## config.mk

```make
export PLATFORM = asap7
export DESIGN_NAME = qspi_read_sched
export DESIGN_NICKNAME = d
export VERILOG_FILES = /design/src/rtl/qspi_pkg.sv /design/src/rtl/rr_arb2.sv /design/src/rtl/qspi_read_sched.sv
export SDC_FILE = /design/constraint.sdc
export NUM_CORES = 1
export LEC_CHECK = 0
export ABC_AREA = 1
export BUFFER_PORTS_ARGS = -buffer_cell BUFx2_ASAP7_75t_R
export CORE_MARGIN = 1
export CORE_UTILIZATION = 40
export CORNER = TC
export DETAILED_ROUTE_END_ITERATION = 8
export GPL_TIMING_DRIVEN = 0
export SYNTH_ARGS = -nofsm -noshare
export SYNTH_HDL_FRONTEND = slang
export SYNTH_HIERARCHICAL = 1
export SYNTH_MINIMUM_KEEP_SIZE = 0
export SYNTH_SLANG_ARGS = --single-unit
```

## constraint.sdc

```tcl
# times in ps, capacitances in fF
create_clock -name ACLK -period 340 [get_ports ACLK]
set_clock_uncertainty 10 [all_clocks]
set_input_delay 51 -clock ACLK [delete_from_list [all_inputs] [get_ports ACLK]]
set_output_delay 51 -clock ACLK [all_outputs]
set_load 10 [all_outputs]
```

## src/rtl/qspi_pkg.sv

```systemverilog
// rtl/qspi_pkg.sv - shared states, opcodes and phase lengths for the QSPI read scheduler
// Contents: state_t FSM encoding, Fast Read Quad I/O opcode, mode byte,
//           per-phase SCK period counts, phase counter width, phase sequencing helper.

package qspi_pkg;

  typedef enum logic [2:0] {
    ST_IDLE,
    ST_CMD,
    ST_ADDR,
    ST_MODE,
    ST_DUMMY,
    ST_DATA,
    ST_RESP,
    ST_GAP
  } state_t;

  localparam logic [7:0] CMD_FAST_READ_QIO = 8'hEB;
  // Mode byte 0x00: the flash leaves continuous-read mode after every access.
  localparam logic [7:0] MODE_BITS         = 8'h00;

  localparam int CMD_SCK    = 8;  // opcode, one bit per SCK on io[0]
  localparam int ADDR_SCK   = 6;  // 24-bit address, one nibble per SCK
  localparam int MODE_SCK   = 2;  // mode byte, one nibble per SCK
  localparam int DATA_SCK   = 8;  // 32-bit word, one nibble per SCK
  localparam int GAP_CYCLES = 2;  // chip-select deselect time in ACLK cycles

  localparam int CNT_W = 8;

  // Order of the shifting phases on the bus; anything else falls back to idle.
  function automatic state_t next_phase(input state_t s);
    case (s)
      ST_CMD:   return ST_ADDR;
      ST_ADDR:  return ST_MODE;
      ST_MODE:  return ST_DUMMY;
      ST_DUMMY: return ST_DATA;
      ST_DATA:  return ST_RESP;
      default:  return ST_IDLE;
    endcase
  endfunction

endpackage

```

## src/rtl/rr_arb2.sv

```systemverilog
// rtl/rr_arb2.sv - two-way round-robin arbiter with a last-grant register
// Ports:
//   clk     in   clock
//   rst     in   synchronous active-high reset (port 0 gets priority afterwards)
//   req     in   [1:0] request per port
//   update  in   grant is being consumed this cycle; remember the winner
//   grant   out  [1:0] one-hot grant, combinational from req

module rr_arb2 (
  input  logic       clk,
  input  logic       rst,
  input  logic [1:0] req,
  input  logic       update,
  output logic [1:0] grant
);

  // Index of the port served most recently. Reset to 1 so port 0 wins first.
  logic last;

  always_ff @(posedge clk) begin
    if (rst) begin
      last <= 1'b1;
    end else if (update) begin
      last <= grant[1];
    end
  end

  always_comb begin
    grant = 2'b00;
    case (req)
      2'b01:   grant = 2'b01;
      2'b10:   grant = 2'b10;
      2'b11:   grant = last ? 2'b01 : 2'b10;
      default: grant = 2'b00;
    endcase
  end

endmodule

```

## src/rtl/qspi_read_sched.sv

```systemverilog
// rtl/qspi_read_sched.sv - two-port Fast Read Quad I/O (0xEB) scheduler for a serial flash
// Ports:
//   ACLK, ARESET        clock, synchronous active-high reset
//   arvalid/arready     [1:0] per-port read-address handshake (0 = fetch, 1 = data)
//   araddr0/araddr1     byte address per port (bits above 23 ignored)
//   rvalid/rready       [1:0] per-port read-data handshake
//   rdata               shared read word, belongs to the port whose rvalid is high
//   sck_o, cs_n_o       flash clock (ACLK/2, idles low), chip select (active low)
//   io_o/io_oe/io_i     quad I/O drive value, per-bit output enable, sampled value

module qspi_read_sched
  import qspi_pkg::*;
#(
  parameter int ADDR_SIZE    = 24,
  parameter int DATA_SIZE    = 32,
  parameter int DUMMY_CYCLES = 4
) (
  input  logic                 ACLK,
  input  logic                 ARESET,
  input  logic [1:0]           arvalid,
  output logic [1:0]           arready,
  input  logic [ADDR_SIZE-1:0] araddr0,
  input  logic [ADDR_SIZE-1:0] araddr1,
  output logic [1:0]           rvalid,
  input  logic [1:0]           rready,
  output logic [DATA_SIZE-1:0] rdata,
  output logic                 sck_o,
  output logic                 cs_n_o,
  output logic [3:0]           io_o,
  output logic [3:0]           io_oe,
  input  logic [3:0]           io_i
);

  state_t           state, state_nxt;
  logic [CNT_W-1:0] cnt, cnt_nxt;     // remaining SCK periods (or GAP cycles) minus one
  logic             half, half_nxt;   // 0: SCK low half, 1: SCK high half
  logic [23:0]      addr_q;
  logic             gnt_q;            // port owning the transaction in flight
  logic [1:0]       grant;
  logic             take;

  // Counter reload value for each phase; the counter stops at zero.
  function automatic logic [CNT_W-1:0] phase_len(input state_t s);
    case (s)
      ST_CMD:   return CNT_W'(CMD_SCK - 1);
      ST_ADDR:  return CNT_W'(ADDR_SCK - 1);
      ST_MODE:  return CNT_W'(MODE_SCK - 1);
      ST_DUMMY: return CNT_W'(DUMMY_CYCLES - 1);
      ST_DATA:  return CNT_W'(DATA_SCK - 1);
      ST_GAP:   return CNT_W'(GAP_CYCLES - 1);
      default:  return '0;
    endcase
  endfunction

  assign take = (state == ST_IDLE) && (|arvalid);

  rr_arb2 u_arb (
    .clk    (ACLK),
    .rst    (ARESET),
    .req    (arvalid),
    .update (take),
    .grant  (grant)
  );

  always_ff @(posedge ACLK) begin
    if (ARESET) begin
      state  <= ST_IDLE;
      cnt    <= '0;
      half   <= 1'b0;
      addr_q <= '0;
      gnt_q  <= 1'b0;
      rdata  <= '0;
    end else begin
      state <= state_nxt;
      cnt   <= cnt_nxt;
      half  <= half_nxt;
      if (take) begin
        addr_q <= grant[1] ? araddr1[23:0] : araddr0[23:0];
        gnt_q  <= grant[1];
      end
      // io_i is captured on the edge that raises SCK; first nibble ends up in the top bits.
      if (state == ST_DATA && !half) begin
        rdata <= {rdata[DATA_SIZE-5:0], io_i};
      end
    end
  end

  always_comb begin
    state_nxt = state;
    cnt_nxt   = cnt;
    half_nxt  = 1'b0;
    case (state)
      ST_IDLE: begin
        if (|arvalid) begin
          state_nxt = ST_CMD;
          cnt_nxt   = phase_len(ST_CMD);
        end
      end
      ST_CMD, ST_ADDR, ST_MODE, ST_DUMMY, ST_DATA: begin
        half_nxt = ~half;
        // Phase bookkeeping happens on the falling SCK edge so new io_o
        // values appear together with SCK going low.
        if (half) begin
          if (cnt == '0) begin
            state_nxt = next_phase(state);
            cnt_nxt   = phase_len(next_phase(state));
          end else begin
            cnt_nxt = cnt - CNT_W'(1);
          end
        end
      end
      ST_RESP: begin
        if (rready[gnt_q]) begin
          state_nxt = ST_GAP;
          cnt_nxt   = phase_len(ST_GAP);
        end
      end
      ST_GAP: begin
        if (cnt == '0) begin
          state_nxt = ST_IDLE;
          cnt_nxt   = phase_len(ST_IDLE);
        end else begin
          cnt_nxt = cnt - CNT_W'(1);
        end
      end
      default: begin
        state_nxt = ST_IDLE;
        cnt_nxt   = '0;
      end
    endcase
  end

  always_comb begin
    io_o  = 4'h0;
    io_oe = 4'h0;
    case (state)
      ST_CMD: begin
        io_oe = 4'b0001;
        io_o  = {3'b000, CMD_FAST_READ_QIO[cnt[2:0]]};
      end
      ST_ADDR: begin
        io_oe = 4'hF;
        io_o  = addr_q[{cnt[2:0], 2'b00} +: 4];
      end
      ST_MODE: begin
        io_oe = 4'hF;
        io_o  = MODE_BITS[{cnt[0], 2'b00} +: 4];
      end
      default: begin
        io_o  = 4'h0;
        io_oe = 4'h0;
      end
    endcase
  end

  assign sck_o   = half;
  assign cs_n_o  = !(state inside {ST_CMD, ST_ADDR, ST_MODE, ST_DUMMY, ST_DATA});
  // Handshake outputs are masked during reset so nothing is accepted or
  // presented in the cycle the reset is being applied.
  assign arready = (state == ST_IDLE && !ARESET) ? grant : 2'b00;
  assign rvalid  = (state == ST_RESP && !ARESET) ? (gnt_q ? 2'b10 : 2'b01) : 2'b00;

endmodule
```

* Word level (Yosys, flattened, before mapping)
Memory sizes are Yosys's and may differ from the RTL's. A register that Yosys moved wholly into a read port is not among the register bits. Index checks and enable logic that the tools add are counted.
Cells by class: add/subtract/negate cells 1, $lt $le $gt $ge 2, equal/unequal tests 21, shift-type cells 2, multiplexer cells 28, bitwise operators 2, reductions and logical operators 18
Operators by type and width (count):
- 8-bit two-way mux | 5
- 8-bit one-hot mux with 4 select lines | 1
- 24-bit two-way mux | 1
- 3-bit two-way mux | 8
- 3-bit one-hot mux with 4 select lines | 2
- 24-bit by 6-bit indexed part select with 4-bit output | 1
- 3-bit == test, second input constant | 7
- 3-bit one-hot mux with 5 select lines | 1
- 3-bit by 2-bit == test with 1-bit output, second input constant | 4
- 4-bit one-hot mux with 3 select lines | 1
- 2-bit OR reduction | 5
- 8-bit logical NOT | 1
- 2-bit two-way mux | 4
- 2-bit != test, second input constant | 4
- 4-bit one-hot mux with 2 select lines | 1
- 8-bit by 4-bit indexed part select with 4-bit output, first input constant | 1
- 8-bit by 1-bit subtractor with 8-bit output, second input constant | 1
- 3-bit by 1-bit == test with 1-bit output, second input constant | 2
- 2-bit one-hot mux with 3 select lines | 1
- 5-bit AND reduction | 1
- 5-bit nonzero test | 1
- 5-bit OR reduction | 1
- 2-bit == test, second input constant | 2
- 1-bit logical AND | 4
- 9 further kinds | 14
Word-level totals: bits in registers 70, memory bits (read-only) 8, input port bits 58, word-level logic and storage cells 82, memories 1
Memory list:
- (no name shown) | depth 8, bits a word 1, rd ports 1, clocked after memory_dff 1, write ports 0, RTL line qspi_read_sched.sv:139 | io_o = {3'b000, CMD_FAST_READ_QIO[cnt[2:0]]};

* Longest topological paths before layout
Gate-level depths: netlist (run 1).
depth after elaboration 13, depth in mapped cells 11

* Hierarchy
The synthesis (run 1) kept the hierarchy.
Modules (own cells, without submodules):
- qspi_read_sched | instances 1, cells an instance 479, area each 56.906 µm²
- rr_arb2 | instances 1, cells an instance 9, area each 0.977 µm²

* Least setup slack after synthesis (run 1)
OpenSTA, ideal clock, no wires.
kind register to register, start point register state[1], end point register with a tool-made name, data arrival time 273.0 ps, required time 309.7 ps, slack 36.6 ps, cell stages (with the launch flop) 12, clock period less this slack 303.4 ps, cells stage by stage DFFHQNx1 BUFx6f INVx1 NAND2x1 INVx1 AOI21x1 OAI21x1 NOR2x1 INVx1 AOI21x1 AOI21x1 NAND2x2
RTL lines:
- start: declaration | RTL line qspi_read_sched.sv:34 | state_t state, state_nxt;
- start signal: assignment | RTL line qspi_read_sched.sv:74 | state <= state_nxt;

* Final worst setup path (run 1)
start point register cnt[0], end point output io_o[1]
On the way: word-level cells in the longest chain between the ends 2, elaborated cells on any way between the ends 3, those cells by class 2 x shift; 1 x mux
Ends and longest elaborated chain:
- start: declaration | RTL line qspi_read_sched.sv:35 | logic [CNT_W-1:0] cnt, cnt_nxt;
- start signal: assignment | RTL line qspi_read_sched.sv:75 | cnt <= cnt_nxt;
- 24-bit by 6-bit indexed part select with 4-bit output or 8-bit by 4-bit indexed part select with 4-bit output (tied branches) | RTL line qspi_read_sched.sv:143, qspi_read_sched.sv:147
- 4-bit one-hot mux with 3 select lines * | RTL line qspi_read_sched.sv:136 | case (state)
- end: declaration | RTL line qspi_read_sched.sv:29 | output logic [3:0] io_o,
Every way passes the cells marked *; elsewhere a longest branch is shown, timed or not.

==> results of run 1 <==
sequential cells by signal, indices dropped and copies added, names as in the netlist, named ones only:
register    flops
rdata          32
state           3
sck_o           1
cnt             8
addr_q         24
u_arb/last      1
gnt_q           1
layout make-up:
type | instances | area (um2) | share of cell area, %
multi-input combinational | 296 | 30.3 | 42.0
tap | 88 | 2.57 | 3.56
clock buffer | 14 | 2.32 | 3.22
clock inverter | 1 | 0.117 | 0.162
sequential | 71 | 20.7 | 28.7
inverter | 87 | 4.18 | 5.81
buffer | 34 | 3.15 | 4.37
timing repair buffer | 112 | 8.76 | 12.2
worst min-delay path: stages:
cell and delay, ps:
BUFx2 14, BUFx3 21, NOR2x1 12
path summary, 6_finish.rpt:
| path | depth (start not counted) | slack, ps | end |
|---|---|---|---|
| min reg2reg | 2 | 56 | cnt[7]$_SDFFE_PP0P_ |
| min | 3 | 10 | cnt[1]$_SDFFE_PP0P_ |
| max | 8 | 0.9 | io_o[1] |
| max reg2reg | 12 | 21 | state[2]$_SDFFE_PP0P_ |
power breakdown:
group / total [uW] / switching, uW / internal [uW]
Clock: 231 / 93.3 / 138
Combinational: 709 / 412 / 296
Sequential: 375 / 35.0 / 340
Total: 1310 / 541 / 774
stage by stage:
step | worst slack, ps | util, % | std cells
after floorplan | 36.6 | - | 488
after global placement | 9.15 | 47.7 | 679
after detailed placement | 9.02 | 47.7 | 679
after CTS | -0.0728 | 50.5 | 703
after global routing | -9.64 | 50.6 | 703
final | 0.861 | 50.6 | 703
cells by family after synthesis:
kind of cell	Yosys count	synth area share [%]
compound gates	143	26.1
buf+inv	121	12.0
flops	71	35.8
simple gates	152	25.9
xor+xnor	1	0.277
synthesized netlist by cell type:
cell | number | area, um2
OAI21x1 | 11 | 1.28
NOR3x2 | 1 | 0.292
OR2x2 | 1 | 0.0875
INVx3 | 2 | 0.146
NOR2x1 | 20 | 1.75
XOR2x2 | 1 | 0.160
INVx5 | 1 | 0.102
INVx1 | 77 | 3.37
OA211x2 | 58 | 6.77
NOR2x2 | 7 | 1.02
INVx2 | 6 | 0.350
NAND3x1 | 4 | 0.642
NAND2x2 | 8 | 1.17
BUFx2 | 27 | 1.97
OA21x2 | 2 | 0.204
BUFx6f | 2 | 0.292
AOI21x1 | 19 | 2.22
OR3x1 | 25 | 2.19
BUFx12f | 1 | 0.262
OR4x1 | 5 | 0.510
AND2x2 | 27 | 2.36
AND2x4 | 3 | 0.437
NOR3x1 | 1 | 0.160
NAND2x1 | 43 | 3.76
AO21x1 | 53 | 4.64
BUFx3 | 4 | 0.350
INVx4 | 1 | 0.0875
DFFHQNx1 | 71 | 20.7
AND3x1 | 7 | 0.612
routing by layer:
| layer | up-vias | global-route usage [%] | part of all wire, % | wire length [um] |
|---|---|---|---|---|
| M1 | 1839 | - | - | - |
| M4 | 47 | 3.01 | 8.4 | 102 |
| M2 | 2260 | 17.9 | 43 | 519 |
| M3 | 207 | 14.8 | 45 | 551 |
| M7 | - | 0 | 0 | 0 |
| M6 | 0 | 0 | 0 | 0 |
| M5 | 0 | 2.76 | 3.5 | 43 |
repair_timing:
item / CTS / global route
hold buffers: 2 / 0
gates resized for setup: 25 / 6
endpoints found under the setup margin: 5 / 6
setup buffers: 7 / 0
pin swaps: 2 / 7
endpoints found under the hold margin: 1 / 0
==> impl_metrics.toml, run 1 <==
[clock_tree]
ctsRootBufferMaster = "BUFx4"
clk-insertion-delay-late_ps = 64
ctsHtreeMaxLevel = 3
num_cts_buffers = 9
cts_buffer_depth = 2
clock_sinks = 71
cts_tree = "done"
clk_pin_slew_worst_paths_ps = 25

[drt]
postRouteWirelength_um = 1220
wl_per_cell_um = 1.73
via_count = 4353
vias_per_std_cell = 6.19
ant_nets = 0
drt_iter0_markers = 81
detail_route.first_pass.iterations = 3
drc = 0

[critical_path]
slowest_delay_ps = 56
r2r_start = "cnt[0]$_SDFFE_PP0P_"
critical_path_peak_fanout = 6
cp_slowest_cell = "DFFHQNx1"
worstPathRequired_ps = 279
crit_buf_inv = 4
timing.critical_path.cells = "BUFx6f -> INVx4 -> BUFx6f -> AO21x1 -> AO21x1 -> AO21x1 -> AOI21x1 -> BUFx6f"
startpoint = "cnt[0]$_SDFFE_PP0P_"
crit_path_end_kind = "output pin"
critPathLaunchType = "register"
worst_path_dominant_cell_family = "compound AO/OA/AOI/OAI gates"
setup_cp_type = "register to output pin"
critPathArrivalTime_ps = 278

[final_layout]
diodes = 0
layout-drive-gt1-share_pct = 46.3
syn_to_final_growth_pct = 24.5
fillCellCount = 803
most-common-layout-cells = "125 x BUFx2, 71 x INVx1, 71 x DFFHQNx1, 58 x OA211x2, 53 x AO21x1"
layout_commonest_cell = "BUFx2"
finalInstanceArea_um2 = 72.1
finalNetCount = 669

[die]
floorplan.die_area_um2 = 197
core_area_um2 = 142
num_rows = 44
floorplan.initialDensity_pct = 40.6
die_height_um = 14.0
die_w_um = 14.0
boundaryPins = 104

[sta]
timing.final.hold_violations = 0
tightestPinTransition_ps = 79.1
final.setup.tns_ps = 0
max_frequency_mhz = 2950
final.hold.worst_slack_ps = 9.74
setup_viol_count_final = 0
post-route-period-util_pct = 99.7
period_minus_slack_ps = 339
max_slew_margin_pct = 75.3
slew_violations = 0
rsz_0062_raised_after_global_routing = "true"

[global_routing]
number_of_global_route_vias_before_repair = 4303
grt_first_pass_wirelength_um = 1990
globalRouteOverflowTotal = 0
largest_net_degree_at_the_start_of_global_routing = 13
globalRouteTotalUtil_pct = 7.88

[power_and_ir_drop]
peak_vdd_ir_v = 0.00471
lkg_pwr_uw = 0.0685
powerDensity_nw_per_um2 = 18200
post-layout-total-power_uw = 1310

[yosys]
post_synth.cell_area_avg_um2 = 0.119
synth_nets = 546
yosysUniqueCellTypes = 29
synth-seq-cells = 71
ys.warnings.count = 33
synth_seq_area_share_pct = 35.8
syn_inst = 488
netlist_area_um2 = 57.9

[run]
cap_viol_max_count = 0

[min_path]
hold_start = "ARESET"
worst_hold_path_type = "primary input to register"

[place]
dp_hpwl_um = 957
port-buffer-count = 103
gp_congestion = 0.560
post_dp_cell_area_um2 = 68.0

[outcome]
run_status = "complete, no violations"
Note: power is estimated with default switching activity, not from simulation.
==> inputs of run 2 (changes only) <==
Settings changed: GPL_TIMING_DRIVEN 0 to 1, SYNTH_HIERARCHICAL 1 to unset, SYNTH_MINIMUM_KEEP_SIZE 0 to unset.
==> run 2 against run 1 <==
The flow now finishes with violations (negative setup slack); register-to-register slack hardly changed; sequential cell count stayed put; routed wire length is 4.4% lower; synthesized area is 2.9% lower; worst setup slack worse by 6.4 ps; hold slack worse by 5.5 ps; count of clock-buffer cells in the layout is 2 higher; cell count is 2.6% lower; synthesized cell count is 11% lower; via count is 2.6% lower.
==> impl_metrics.toml, run 2 <==
[outcome]
run_status = "complete, but fails checks"
violations = "negative setup slack"

[global_routing]
globalRouteOverflowTotal = 0
globalRouteTotalUtil_pct = 7.63
grt.busiest_layer = "M2"
grtUsagem3_pct = 14.1
number_of_global_route_vias_before_repair = 4180
m4_track_demand_over_resource_pct = 2.83
grt_first_pass_wirelength_um = 1900
gr-usage-m2_pct = 16.2
largest_net_degree_at_the_start_of_global_routing = 65

[critical_path]
worstPathRequired_ps = 279
cp_slowest_cell = "DFFHQNx1"
critPathArrivalTime_ps = 285
crit_buf_inv = 2
critical_path_peak_fanout = 6
critPathLaunchType = "register"
crit_path_end_kind = "output pin"
slowest_delay_ps = 63
worst_path_dominant_cell_family = "compound AO/OA/AOI/OAI gates"
setup_cp_type = "register to output pin"
timing.critical_path.cells = "BUFx6f -> AO21x1 -> AO21x1 -> AND2x2 -> OA21x2 -> OAI21x1 -> BUFx6f"

[clock_tree]
clock_sinks = 71
clk_pin_slew_worst_paths_ps = 23
cts_tree = "done"
cts_buffer_depth = 2
clk-insertion-delay-late_ps = 63
ctsHtreeMaxLevel = 3
ctsRootBufferMaster = "BUFx4"
num_cts_buffers = 9

[die]
num_rows = 43
boundaryPins = 104
floorplan.initialDensity_pct = 40.9
die_height_um = 13.9
core_area_um2 = 137
floorplan.die_area_um2 = 192
die_w_um = 13.9

[place]
port-buffer-count = 103
place.detailed.instances = 606
pre_cts_slack_ps = 19.9
gp_congestion = 0.548
dp_hpwl_um = 825
post_dp_cell_area_um2 = 64.8

[final_layout]
regMostFlops = "rdata"
finalInstanceArea_um2 = 72.7
layout_commonest_cell = "BUFx2"
fillCellCount = 716
largest_register_ffs = 32
syn_to_final_growth_pct = 29.4
diodes = 0
most-common-layout-cells = "145 x BUFx2, 68 x DFFHQNx1, 56 x AO21x1, 48 x INVx1, 47 x NAND2x1"
post_layout_nonfiller_instances = 685
layout-drive-gt1-share_pct = 45.6
finalNetCount = 652
reg_top3 = "rdata: 32 flops, addr_q: 24 flops, cnt: 8 flops"

[min_path]
worst_hold_path_type = "primary input to register"

[sta]
setup_viol_count_final = 3
max_slew_margin_pct = 48.8
timing.final.ws_setup_ps = -5.51
rsz_0062_raised_after_global_routing = "true"
timing.final.hold_violations = 0
final.hold.worst_slack_ps = 4.20
max_frequency_mhz = 2890
post-route-period-util_pct = 102
period_minus_slack_ps = 346
slew_violations = 0
tightestPinTransition_ps = 164

[yosys]
synth-seq-cells = 71
synth_async_sr_flop_share_pct = 0
synth_largest_area_cell = "DFFHQNx1"
syn_inst = 435
netlist_top_cells_area = "DFFHQNx1 37%, AO21x1 8.7%, AOI21x1 7.5%"
post_synth.cell_area_avg_um2 = 0.129
synth_seq_area_share_pct = 36.8
yosysUniqueCellTypes = 32
synth_nets = 493
synth.cells.most_frequent = "71 x DFFHQNx1, 56 x AO21x1, 51 x INVx1"
netlist_area_um2 = 56.2
post_synth_top_area_share_pct = 36.8
post-synth-top-count-cell = "DFFHQNx1"
ys.warnings.count = 1
dominantRegCellSynth = "DFFHQNx1"

[power_and_ir_drop]
peak_vdd_ir_v = 0.00612
lkg_pwr_uw = 0.0671
powerDensity_nw_per_um2 = 18100

[drt]
postRouteWirelength_um = 1160
wl_per_cell_um = 1.70
via_count = 4239
detail_route.first_pass.iterations = 4
ant_nets = 0
drt_iter0_markers = 70
vias_per_std_cell = 6.19
drc = 0

[run]
cap_viol_max_count = 0
run 2: changes by cell type in the layout (fill, tap and decap cells not counted), moves of 17 or more:
cell / previous run / this run
AND2x2: 27 / 6
AOI21x1: 19 / 36
BUFx2: 125 / 145
INVx1: 71 / 48
OA211x2: 58 / 32
OAI22x1: 0 / 25
OR3x1: 25 / 4
run 2: cell families after synthesis:
logic type	synth area share (%)
AO/OA/AOI/OAI	32.5
flip-flops	36.8
buffers and inverters	9.21
XOR/XNOR	0.882
AND/OR/NAND/NOR	20.6
run 2: layer usage:
metal	vias up	part of all wire [%]	wire length (um)
M7	-	0	0
M6	0	0	0
M5	0	7.3	85
M4	86	8.1	94
M3	193	46	534
M2	2178	39	449
M1	1782	-	-
run 2: power by group:
part           leakage, uW  internal, uW  switching, uW
Sequential          0.0160           348           39.4
Combinational       0.0483           288            439
Clock              0.00281           117           85.5
run 2: worst paths after layout:
kind,from,end,slack (ps),cells past startpoint
hold reg to reg,addr_q[14]$_SDFFE_PP0P_,addr_q[14]$_SDFFE_PP0P_,55,2
hold / removal,araddr1[6],addr_q[6]$_SDFFE_PP0P_,4,3
setup / recovery,cnt[0]$_SDFFE_PP0P_,io_o[0],-6,7
setup reg to reg,cnt[0]$_SDFFE_PP0P_,register,22,12
run 2: cell type report:
type                       count  area, um2  share of cell area, %
sequential                    71       20.7                   28.5
multi-input combinational    278       30.4                   41.8
clock buffer                  16       2.14                   2.95
inverter                      56       2.61                   3.59
timing repair buffer         178       14.3                   19.7
tap                           86       2.51                   3.45
run 2: repair_timing:
action | 4_1_cts | 5_1_grt
pin swaps | 0 | 2
setup endpoints to repair | 8 | 7
hold endpoints to repair | 22 | 8
setup buffers | 13 | 4
hold buffers | 37 | 9
gates resized for setup | 24 | 7
run 2: metrics by stage:
stage	setup TNS (ps)	util, %	power (uW)
finish	-6.53	53.0	1320
CTS	-11.9	52.0	1300
global route	-58.1	53.0	1370
global placement	0	47.2	1050
floorplan	0	-	976
detailed placement	0	47.2	1050
run 2: worst min-delay path, cell delays in order:
cell and delay [ps]:
BUFx2 16, OAI22x1 14, AOI21x1 10
